===== config.mk =====
export PLATFORM = asap7
export DESIGN_NAME = fetch_pc_unit
export DESIGN_NICKNAME = d
export VERILOG_FILES = /design/src/rtl/fetch_pc_unit_pkg.sv /design/src/rtl/fetch_skid_buffer.sv /design/src/rtl/fetch_pc_unit.sv
export SDC_FILE = /design/constraint.sdc
export NUM_CORES = 1
export LEC_CHECK = 0
export ABC_AREA = 1
export BUFFER_PORTS_ARGS = -buffer_cell BUFx4_ASAP7_75t_R
export CORE_MARGIN = 1.5
export CORE_UTILIZATION = 55
export CORNER = BC
export DETAILED_ROUTE_END_ITERATION = 6
export HOLD_SLACK_MARGIN = 10.0
export PLACE_DENSITY = 0.78
export SYNTH_ARGS = -nofsm -noshare
export SYNTH_HDL_FRONTEND = slang
export SYNTH_SLANG_ARGS = --single-unit

===== constraint.sdc =====
# times in ps, capacitances in fF
create_clock -name i_Clk_1 -period 265 [get_ports i_Clk_1]
set_input_delay 66.25 -clock i_Clk_1 [delete_from_list [all_inputs] [get_ports i_Clk_1]]
set_output_delay 66.25 -clock i_Clk_1 [all_outputs]
set_load 3 [all_outputs]

===== src/rtl/fetch_pc_unit_pkg.sv =====
// Shared definitions for the instruction-fetch stage.
// Provides the fetch FSM state encoding, reset/step defaults, the canonical
// NOP encoding (addi x0,x0,0) and a word-alignment helper.
package fetch_pc_unit_pkg;

  typedef enum logic [1:0] {
    S_IDLE    = 2'd0,
    S_REQ     = 2'd1,
    S_HOLD    = 2'd2,
    S_DISCARD = 2'd3
  } fetch_state_t;

  localparam logic [31:0] RESET_PC_DEFAULT = 32'h0000_0000;
  localparam logic [31:0] PC_STEP_DEFAULT  = 32'd4;
  localparam logic [31:0] NOP_INSTR        = 32'h0000_0013;

  // Force an address onto a word boundary.
  function automatic logic [31:0] align_word(input logic [31:0] addr);
    return {addr[31:2], 2'b00};
  endfunction

endpackage


===== src/rtl/fetch_skid_buffer.sv =====
// Two-entry {instr, pc} buffer between instruction memory and decode.
// The slot entry is what decode sees; the skid entry catches a returned
// instruction that arrives while the slot is occupied and stalled.
// Ports:
//   clk, rst_n        clock, synchronous active-low reset
//   flush             drop both entries (redirect)
//   load              write in_instr/in_pc this cycle
//   consume           slot is taken by decode this cycle (valid & ~stall)
//   in_instr, in_pc   incoming instruction and its address
//   valid             slot holds an instruction
//   full              skid entry is occupied
//   instr, pc         slot contents
module fetch_skid_buffer (
  input  logic        clk,
  input  logic        rst_n,
  input  logic        flush,
  input  logic        load,
  input  logic        consume,
  input  logic [31:0] in_instr,
  input  logic [31:0] in_pc,
  output logic        valid,
  output logic        full,
  output logic [31:0] instr,
  output logic [31:0] pc
);

  logic [31:0] skid_instr;
  logic [31:0] skid_pc;

  always_ff @(posedge clk) begin
    if (!rst_n) begin
      valid      <= 1'b0;
      full       <= 1'b0;
      instr      <= '0;
      pc         <= '0;
      skid_instr <= '0;
      skid_pc    <= '0;
    end else if (flush) begin
      valid <= 1'b0;
      full  <= 1'b0;
    end else if (consume) begin
      if (full) begin
        // Skid drains into the slot; a simultaneous load refills the skid.
        instr <= skid_instr;
        pc    <= skid_pc;
        valid <= 1'b1;
        full  <= load;
        if (load) begin
          skid_instr <= in_instr;
          skid_pc    <= in_pc;
        end
      end else if (load) begin
        instr <= in_instr;
        pc    <= in_pc;
        valid <= 1'b1;
      end else begin
        valid <= 1'b0;
      end
    end else if (load) begin
      if (!valid) begin
        instr <= in_instr;
        pc    <= in_pc;
        valid <= 1'b1;
      end else begin
        skid_instr <= in_instr;
        skid_pc    <= in_pc;
        full       <= 1'b1;
      end
    end
  end

endmodule


===== src/rtl/fetch_pc_unit.sv =====
// Instruction-fetch stage: owns the fetch PC, issues instruction memory
// requests, buffers returned words against decode stalls and handles
// EX-stage redirects (flush of younger stages, discard of in-flight data).
// Ports:
//   i_Clk_1, i_Rst_n_1             clock, synchronous active-low reset
//   i_JumpBranch_1, i_JumpTarget_32 redirect request and target
//   i_Stall_1                      decode cannot accept this cycle
//   o_IMemReq_1, o_IMemAddr_32     memory request (held until ack)
//   i_IMemAck_1, i_IMemData_32     memory accept + returned word
//   o_InstrValid_1, o_Instr_32, o_InstrPC_32  instruction to decode
//   o_Flush_1                      kill IF/ID and ID/EX at next edge
module fetch_pc_unit
  import fetch_pc_unit_pkg::*;
#(
  parameter logic [31:0] RESET_PC = RESET_PC_DEFAULT,
  parameter logic [31:0] PC_STEP  = PC_STEP_DEFAULT
) (
  input  logic        i_Clk_1,
  input  logic        i_Rst_n_1,
  input  logic        i_JumpBranch_1,
  input  logic [31:0] i_JumpTarget_32,
  input  logic        i_Stall_1,
  output logic        o_IMemReq_1,
  output logic [31:0] o_IMemAddr_32,
  input  logic        i_IMemAck_1,
  input  logic [31:0] i_IMemData_32,
  output logic        o_InstrValid_1,
  output logic [31:0] o_Instr_32,
  output logic [31:0] o_InstrPC_32,
  output logic        o_Flush_1
);

  fetch_state_t state;
  logic [31:0]  fetch_pc;
  logic [31:0]  pc_inc;
  logic [31:0]  target;
  logic         ack;
  logic         consume;
  logic         slot_free;
  logic         buf_load;
  logic         skid_full;

  assign ack       = o_IMemReq_1 & i_IMemAck_1;
  assign consume   = o_InstrValid_1 & ~i_Stall_1;
  assign slot_free = ~o_InstrValid_1 | consume;
  assign pc_inc    = fetch_pc + PC_STEP;
  assign target    = align_word(i_JumpTarget_32);
  // Only data for the current path is buffered; S_DISCARD acks are dropped.
  assign buf_load  = (state == S_REQ) & ack & ~i_JumpBranch_1;
  assign o_Flush_1 = i_JumpBranch_1 & i_Rst_n_1;

  fetch_skid_buffer u_buf (
    .clk      (i_Clk_1),
    .rst_n    (i_Rst_n_1),
    .flush    (i_JumpBranch_1),
    .load     (buf_load),
    .consume  (consume),
    .in_instr (i_IMemData_32),
    .in_pc    (o_IMemAddr_32),
    .valid    (o_InstrValid_1),
    .full     (skid_full),
    .instr    (o_Instr_32),
    .pc       (o_InstrPC_32)
  );

  always_ff @(posedge i_Clk_1) begin
    if (!i_Rst_n_1) begin
      state         <= S_IDLE;
      fetch_pc      <= RESET_PC;
      o_IMemReq_1   <= 1'b0;
      o_IMemAddr_32 <= RESET_PC;
    end else if (i_JumpBranch_1) begin
      fetch_pc <= target;
      // An unacked request must stay on the bus, so its return is
      // swallowed in S_DISCARD before the target is requested.
      if ((state == S_REQ || state == S_DISCARD) && !ack) begin
        state       <= S_DISCARD;
        o_IMemReq_1 <= 1'b1;
      end else begin
        state         <= S_REQ;
        o_IMemReq_1   <= 1'b1;
        o_IMemAddr_32 <= target;
      end
    end else begin
      case (state)
        S_IDLE: begin
          state         <= S_REQ;
          o_IMemReq_1   <= 1'b1;
          o_IMemAddr_32 <= fetch_pc;
        end
        S_REQ: begin
          if (ack) begin
            fetch_pc <= pc_inc;
            if (slot_free) begin
              o_IMemAddr_32 <= pc_inc;
            end else begin
              state       <= S_HOLD;
              o_IMemReq_1 <= 1'b0;
            end
          end
        end
        S_HOLD: begin
          // Leave once the skid entry moves into the slot.
          if (consume || !skid_full) begin
            state         <= S_REQ;
            o_IMemReq_1   <= 1'b1;
            o_IMemAddr_32 <= fetch_pc;
          end
        end
        S_DISCARD: begin
          if (ack) begin
            state         <= S_REQ;
            o_IMemAddr_32 <= fetch_pc;
          end
        end
        default: begin
          state       <= S_IDLE;
          o_IMemReq_1 <= 1'b0;
        end
      endcase
    end
  end

endmodule

==> results.md, run 1 <==
- Synthesized area: around 160 µm²
- Post-synthesis xor/xnor area fraction: 0.0144
- R2r startpoint: state[1]
- Crit path from: i_JumpBranch_1
- Final worst-path cycle share: 0.928
- Kind of critical path: in -> out
- Crit end category: output pin
- Hold Crit Class: in -> reg
- Min-delay src: i_JumpTarget_32[23]
- Placed cells: approximately 1,500
- Worst setup SP type: input pin
- Overflow after GRT: 0
- Compound-Gate Fraction of Synth Area: 0.332
- Most common cell in the netlist: NAND2x1
- Detailed Route Iter0 Violations: about 130
- Sequential cell area: around 55 µm²
- Clock power share: 0.376
- Yosys synthesis warning count: 1
- Antenna Nets Post-Route: 0
- Layout cell share with drive strength beyond 1: 0.349
- Sw frac: 0.301
- Top cells by count, synth: NAND2x1, DFFHQNx1, AOI21x1
- Final setup fails: 0
- RSZ-0062 raised after global routing: false
- Die area: roughly 400 µm²
- Final wirelength: approximately 3.2 mm
- Residual DRC: 0
- Synthesis-stage register bit count: ~190
- CP max stage delay: just over 30 ps
- Post-CTS Hold Buffers: 0
- Crit-path max FO: 57
- CTS H-tree depth: 4
- CTS root buf: BUFx4
- Die Height: 19.9 µm
- P_leak: around 110 nW
- GRT Total Usage: 0.0973
- Dpl hpwl: 2.39 mm
- Post-place setup slack: about 18 ps
- Ports: approximately 170
- P_int: about 1.9 mW
- Dominant cell type by area after synthesis: DFFHQNx1
- Non-filler cells, final: 1,507
- Post-route setup TNS: 0 ps
- Drt first pass iters: 4
- Ys async rst share: 0
- # diodes: 0
- Layout Nets: between 1,000 and 1,500
- Worst endpoint required time: approximately 200 ps
- CTS clock-pin slew for the worst setup and hold paths: 19 ps
- Sequential power share: 0.431
- Via density: around 7.2
- Final Total Pwr: 2.71 mW
- Post-synthesis adder-cell area fraction: 0
- RePlAce Congestion: around 0.56
- CORE AREA: around 280 µm²
- Status: finished clean
- Routed len/inst: ~2.1 µm
- TritonCTS clock tree: built
- Final Skew: approximately 6.0 ps
- Synth area leaders: DFFHQNx1, NAND2x1, AOI21x1
- Worst-path cell chain: BUFx4, BUFx6f, AND2x2, BUFx4
- CTS Sinks: 189
- Die Wd: 19.9 µm
- Slew headroom: 0.583
- Max VDD drop: around 5.4 mV
- Area share of and/or/nand/nor cells after synthesis: 0.202
- Ys flop type: DFFHQNx1
- Seq/Total Area, Yosys: 0.353
- Worst Max-Slew Pin Slew: approximately 130 ps
- Top cell type's share of synthesized area: 0.353
- Slowest CP cell: AND2x2
- Critical Path AT: between 150 and 200 ps
- Net Switching: 0.815 mW
- Post-Syn Area per Cell: 0.126 µm²
- Max-slew violations: 0
- Fill cell count: between 1,000 and 1,500
- Cts repair resizes: 0
- Logic pwr share: 0.193
- Worst-skew pair later-pin latency: 66 ps
- Via count: 10,900
- Vias in the first global route: about 9,700
- Max clock buf depth: 2
- Largest net degree at the start of global routing: 60
- Max Cap Viol: 0
- Final setup margin: around 19 ps
- Cells after Synth: about 1,200
- Yosys cell types: 35
- PD cells: ~15,000 nW/µm²
- Fmax: 4.07 GHz
- Starting Density: 0.565
- Multi-input gate area: ~86 µm²
- Final Critical Period: 246 ps
- Final hold vios: 0
- Largest family of logic cells by synthesized area: compound AO/OA/AOI/OAI gates
- Synth-to-layout area growth: 14.7%
- Core Util, Final: 0.649
- CTS Buf Count: 17
- # port buffers: 161
- Most frequent CP cell: BUFx4
- Setup Buffers After CTS: 0
- Site Rows: ~60
- Worst reg2reg setup slack: ~24 ps
- First-pass GRT wire length: around 5 mm
-- layer usage --
metal,global-route usage,vias up,wire length [µm]
M1,-,4342,-
M2,0.238,5862,1280
M3,0.188,567,1480
M4,0.0218,126,296
M5,0.0266,0,121
M6,0,0,0
M7,0,-,0
-- power groups by stage --
stage	logic (mW)	registers (mW)	clock network [mW]
2_1_floorplan	0.403	1.20	0
5_1_grt	0.546	1.17	1.06
3_3_place_gp	0.519	1.20	0
3_5_place_dp	0.524	1.20	0
4_1_cts	0.525	1.17	1.02
6_report	0.523	1.17	1.02
-- critical path, delay by kind of cell --
family                 cells  cell delay [ps]
buffers and inverters      3               66
AND/OR/NAND/NOR            1               31
-- stage by stage --
| step | hold WS (ps) | area (µm²) |
|---|---|---|
| after floorplan | 43.0 | 156 |
| after global placement | 44.3 | 172 |
| after detailed placement | 45.7 | 172 |
| after CTS | 19.9 | 179 |
| after global routing | 18.2 | 179 |
| final | 20.2 | 179 |
-- path summary, 6_finish.rpt --
kind | end | cells after the start
setup / recovery | o_Flush_1 | 4
hold / removal | fetch_pc[23] | 3
setup reg to reg | u_buf.instr[12] | 9
hold reg to reg | u_buf.pc[15] | 2
-- sequential cells by signal, summed over array words and instances, names as in the netlist --
| register | cells |
|---|---|
| state | 2 |
| u_buf.skid_instr | 32 |
| fetch_pc | 30 |
| u_buf.pc | 30 |
| o_IMemAddr_32 | 30 |
| u_buf.instr | 32 |
| u_buf.full | 1 |
| u_buf.valid | 1 |
| o_IMemReq_1 | 1 |
| u_buf.skid_pc | 30 |
-- logic make-up (layout without fill, tap and decap cells) --
family	after synthesis	in the layout
buffers and inverters	241	381
AOI/OAI and AO/OA	463	463
other	1	4
and+or+nand+nor	334	334
DFF	189	189
xor gates and xnor gates	14	14
-- layout make-up --
cell class	count	share of cell area
Tap cell	122	0.0198
Timing Repair Buffer	203	0.118
Clock buffer	20	0.0250
Inverter	146	0.0363
Sequential cell	189	0.307
Clock inverter	12	0.0141
Multi-Input combinational cell	811	0.478
Tie cell	4	0.000975
-- placed cells by master (no fill, tap or decap), types with 19 or more instances in the layout --
cell and count:
INVx1 139, AO22x1 22, OA211x2 65, DFFHQNx1 189, OA21x2 139, AO21x1 34, NAND2x1 206, OAI21x1 47
NOR2x1 80, BUFx3 23, AOI21x1 145, NAND3x1 20, BUFx4 162, BUFx6f 19
Note: power is estimated with default switching activity, not from simulation.
==> run 2: changes to the inputs <==
Settings changed: ABC_AREA 1 to not set, PLACE_DENSITY 0.78 to 0.79.
==> results.md, run 2 <==
- Cts repair resizes: 0
- CP max stage delay: between 50 and 60 ps
- # port buffers: between 150 and 200
- Starting Density: 0.561
- Die Height: ~19 µm
- Max Cap Viol: 0
- Site Rows: 59
- Detailed Route Iter0 Violations: 278
- Net Switching: around 0.71 mW
- Final Skew: 5.13 ps
- Layout Nets: about 1,300
- Fill cell count: around 1,300
- CTS root buf: BUFx4
- Routed len/inst: 2.22 µm
- Via density: 7.70
- CORE AREA: around 260 µm²
- Logic pwr share: 0.152
- Critical Path AT: between 200 and 300 ps
- Drt first pass iters: 4
- Most common cell after layout, fill and taps aside: DFFHQNx1
- CTS H-tree depth: 4
- Worst-skew pair later-pin latency: about 65 ps
- Crit-path max FO: 29
- Synthesized area: between 100 and 150 µm²
- Worst Max-Slew Pin Slew: 97.4 ps
- Hold Crit Class: in -> reg
- Final setup fails: 0
- Compound-Gate Fraction of Synth Area: 0.292
- Die Wd: a little under 20 µm
- # diodes: 0
- Ys async rst share: 0
- CTS clock-pin slew for the worst setup and hold paths: about 17 ps
- PD cells: 14,900 nW/µm²
- Overflow after GRT: 0
- Status: finished clean
- Residual DRC: 0
- Sw frac: 0.283
- Post-route setup TNS: 0 ps
- Layout cell share with drive strength beyond 1: 0.392
- Hold EP: u_buf.skid_instr[17]
- Area share of and/or/nand/nor cells after synthesis: 0.219
- Yosys synthesis warning count: 1
- Antenna Nets Post-Route: 0
- Worst endpoint required time: approximately 320 ps
- Final wirelength: slightly above 3 mm
- Setup Buffers After CTS: 0
- Sequential power share: 0.465
- Final Instance Area: approximately 170 µm²
- Largest family of logic cells by synthesized area: compound AO/OA/AOI/OAI gates
- Largest net degree at the start of global routing: slightly above 50
- Cells after Synth: 1,130
- Post-Syn Area per Cell: 0.128 µm²
- FF-to-FF End: o_IMemAddr_32[25]
- R2r startpoint: state[0]
- Kind of critical path: reg -> reg
- Vias in the first global route: ~9,500
- TritonCTS clock tree: built
- Synthesis-stage register bit count: 189
- Worst reg2reg setup slack: between 15 and 20 ps
- Worst setup SP type: flip-flop
- Top cell type's share of synthesized area: 0.381
- Dpl hpwl: between 2 and 2.5 mm
- CTS Sinks: roughly 190
- Die area: 369 µm²
- Max clock buf depth: 2
- RSZ-0062 raised after global routing: false
- P_leak: 104 nW
- Max-slew violations: 0
- Via count: between 10,000 and 15,000
- Fmax: approximately 4.1 GHz
- Hold_ws: approximately 25 ps
- Max VDD drop: 6.39 mV
- Final worst-path cycle share: 0.929
- Biggest regs: u_buf.instr: 32 flops, u_buf.skid_instr: 32 flops
- Min-delay src: i_IMemData_32[17]
- CTS Buf Count: 17
- Slowest CP cell: DFFHQNx1
- Final hold vios: 0
- Sequential cell area: 55.1 µm²
- Post-synthesis xor/xnor area fraction: 0.0133
- Worst-path cell chain: INVx1, AND5x1, NOR3x1, BUFx6f, OA211x2, AOI221x1
- Worst Hold Path Cells: 2
- Most common cell in the netlist: DFFHQNx1
- Ports: between 150 and 200
- Placed cell areas: 161 µm²
- Synth-to-layout area growth: 16.1%
- Seq/Total Area, Yosys: 0.381
- Synth area leaders: DFFHQNx1, OA211x2, NAND2x1
- Crit end category: flip-flop
- GRT Total Usage: 0.0994
- Placed cells: about 1,400
- Multi-input gate area: about 76 µm²
- Post-CTS Hold Buffers: 0
- First-pass GRT wire length: between 4 and 5 mm
- Post-synthesis adder-cell area fraction: 0
- Clock power share: 0.383
- Reg2Reg Depth: 6
- Non-filler cells, final: approximately 1,400
- Slew headroom: 0.696
- P_int: roughly 1.8 mW
- Ys flop type: DFFHQNx1
- Top cells by count, synth: DFFHQNx1, OA211x2, NAND2x1
- Dominant cell type by area after synthesis: DFFHQNx1
- Yosys cell types: 36
- Final Critical Period: about 250 ps
- RePlAce Congestion: between 0.5 and 0.6
- Most frequent cells in the layout: DFFHQNx1, BUFx4, OA211x2
-- run 2: critical path: cells and delay by family, from the launching register on --
family                 cells  cell delay [ps]
DFF                        1               58
AOI/OAI and AO/OA          2               45
buffers and inverters      2               65
and+or+nand+nor            2               57
-- run 2: worst max-delay path by stage --
stage               slack, ps           start                   end  cells past startpoint
CTS                        26        state[0]      o_IMemAddr_32[2]                      6
global route               15        state[0]     o_IMemAddr_32[25]                      6
detailed placement          4     i_IMemAck_1     u_buf.skid_pc[28]                      7
finish                     19        state[0]     o_IMemAddr_32[25]                      6
floorplan                  35  i_JumpBranch_1             o_Flush_1                      4
global placement            7     i_IMemAck_1  u_buf.skid_instr[14]                      7
-- run 2: cells by family (layout without fill, tap and decap cells) --
kind of cell	after synthesis	count (layout)
AND/OR/NAND/NOR	349	349
other	1	4
flip-flops	189	189
XOR/XNOR	12	12
buffers and inverters	220	359
AO/OA/AOI/OAI	359	359
-- run 2: metrics by stage --
stage | setup WS (ps) | util | power (mW)
4_1_cts | 25.7 | 0.651 | 2.50
3_3_place_gp | 6.59 | 0.625 | 1.57
3_5_place_dp | 4.03 | 0.625 | 1.58
2_1_floorplan | 34.6 | - | 1.46
6_report | 18.9 | 0.651 | 2.50
5_1_grt | 15.1 | 0.651 | 2.55
-- run 2: power by group through the flow --
stage          registers (mW)  logic, mW  clock network, mW
2_1_floorplan            1.19      0.269                  0
3_3_place_gp             1.20      0.378                  0
3_5_place_dp             1.20      0.381                  0
4_1_cts                  1.16      0.382              0.960
5_1_grt                  1.16      0.396              0.993
6_report                 1.16      0.381              0.956
-- run 2: final cells by class --
class                           instances  share of cell area
Timing Repair Buffer                  208               0.127
Inverter                              119              0.0311
Sequential cell                       189               0.328
Clock inverter                         13              0.0167
Tie cell                                4             0.00104
Tap cell                              118              0.0205
Clock buffer                           19              0.0233
Multi-Input combinational cell        720               0.453
-- run 2: routing by layer --
layer	GRT usage	wire (µm)	vias to the layer above
M7	0	0	-
M6	0	0	0
M5	0.0210	88	0
M4	0.0288	334	100
M3	0.191	1440	715
M2	0.245	1230	5690
M1	-	-	4195
==> run 3: changes to the inputs <==
Settings changed: CORE_UTILIZATION 55 to 45, PLACE_DENSITY 0.79 to 0.67.
==> results.md, run 3 (synthesized netlist as in run 2, its figures left out) <==
- Status: finished clean
- M4 global-route usage: 0.0265
- Max clock buf depth: 2
- CORE AREA: 314 µm²
- R2r startpoint: state[0]
- M2 Resource Use GR: 0.225
- Worst Max-Slew Pin Slew: between 200 and 250 ps
- Via density: 7.62
- Overflow after GRT: 0
- Most frequent cells in the layout: DFFHQNx1, BUFx4, OA211x2
- PD cells: roughly 16,000 nW/µm²
- Min-delay src: i_Rst_n_1
- CTS Buf Count: 17
- Routed len/inst: 2.32 µm
- Starting Density: 0.461
- Setup Buffers After CTS: 0
- Reg2Reg Depth: 5
- Detailed Route Iter0 Violations: around 350
- Hold Crit Class: in -> reg
- Die area: about 440 µm²
- Setup crit end: u_buf.instr[19]
- Dpl hpwl: 2.30 mm
- Sw frac: 0.239
- Post-route setup TNS: 0 ps
- GRT Total Usage: 0.0883
- Final hold vios: 0
- Vias in the first global route: roughly 9,300
- Placed cell areas: ~160 µm²
- Worst reg2reg setup slack: about 31 ps
- First-pass GRT wire length: ~5.0 mm
- Residual DRC: 0
- FF-to-FF End: u_buf.instr[19]
- Sequential power share: 0.445
- TritonCTS clock tree: built
- Crit path from: state[0]
- Kind of critical path: reg -> reg
- Die Height: 20.9 µm
- Layout Nets: roughly 1,300
- # port buffers: about 160
- Largest net degree at the start of global routing: roughly 140
- P_int: 1.99 mW
- RePlAce Congestion: 0.567
- Net Switching: roughly 0.62 mW
- Final Total Pwr: ~2.6 mW
- Crit-path max FO: 38
- M3 global-route usage: 0.162
- Layout cell share with drive strength beyond 1: 0.389
- Non-filler cells, final: 1,396
- Worst-skew pair later-pin latency: about 65 ps
- CTS clock-pin slew for the worst setup and hold paths: between 15 and 20 ps
- Synth-to-layout area growth: 16.0%
- Final worst-path cycle share: 0.885
- Fmax: around 4.3 GHz
- Max VDD drop: 5.79 mV
- Antenna Nets Post-Route: 0
- Final Instance Area: ~170 µm²
- Final Skew: 5.17 ps
- Critical Path AT: between 200 and 300 ps
- Final Critical Period: between 200 and 250 ps
- # diodes: 0
- Cts repair resizes: 0
- Final setup fails: 0
- CTS H-tree depth: 4
- Biggest regs: u_buf.instr: 32 flops, u_buf.skid_instr: 32 flops
- Via count: 10,600
- Crit end category: flip-flop
- RSZ-0062 raised after global routing: false
- Worst setup SP type: flip-flop
- Logic pwr share: 0.148
- CTS root buf: BUFx4
- Ports: between 150 and 200
- Placed cells: 1,365
- Drt first pass iters: 4
- Slew headroom: 0.301
- Max-slew violations: 0
- Max Cap Viol: 0
- Post-CTS Hold Buffers: 0
- Site Rows: 65
- Core Util, Final: 0.535
- Die Wd: about 21 µm
- P_leak: 105 nW
- GRT busiest layer: M2
- CTS Sinks: 189
- Most common cell after layout, fill and taps aside: DFFHQNx1
- Final wirelength: around 3.2 mm
- Clock power share: 0.407
- Worst endpoint required time: between 300 and 400 ps
-- run 3: metal layers --
metal / vias to the layer above / wire length (µm)
M6: 0 / 0
M7: - / 0
M5: 0 / 88
M3: 638 / 1450
M4: 113 / 326
M1: 4184 / -
M2: 5705 / 1370
-- run 3: worst min path at each step --
stage                           endpoint  slack, ps  cells past startpoint
finish                        u_buf.full         27                      2
global route        u_buf.skid_instr[13]         24                      2
CTS                         fetch_pc[10]         25                      3
detailed placement     o_IMemAddr_32[11]         41                      1
global placement        o_IMemAddr_32[4]         40                      1
floorplan               o_IMemAddr_32[3]         39                      1
-- run 3: worst max-delay path, cell delays in order (launching register included) --
cell and delay, ps:
DFFHQNx1 58, OR4x1 45, AO221x2 39, BUFx6f 23, NAND2x1 16, OA211x2 21
-- run 3: cell type report --
type	count	area, µm²
fillers	1661	146
multi-input cells	720	76.1
flip-flops and latches	189	55.1
repair buffers	203	21.1
clock buffers	27	6.08
inverters	119	5.22
well taps	130	3.79
clock inverters	4	0.321
tie cells	4	0.175
-- run 3: power groups by stage --
stage	registers [mW]	clock network, mW	logic, mW
final	1.16	1.06	0.386
after global routing	1.16	1.11	0.402
after CTS	1.16	1.08	0.386
after detailed placement	1.20	0	0.385
after global placement	1.20	0	0.384
after floorplan	1.19	0	0.269
-- run 3: stage by stage --
step	hold slack (ps)	worst slack, ps
floorplan	39.0	34.6
global placement	40.3	7.67
detailed placement	40.6	6.09
CTS	24.8	36.6
global route	24.0	25.8
finish	26.7	30.6
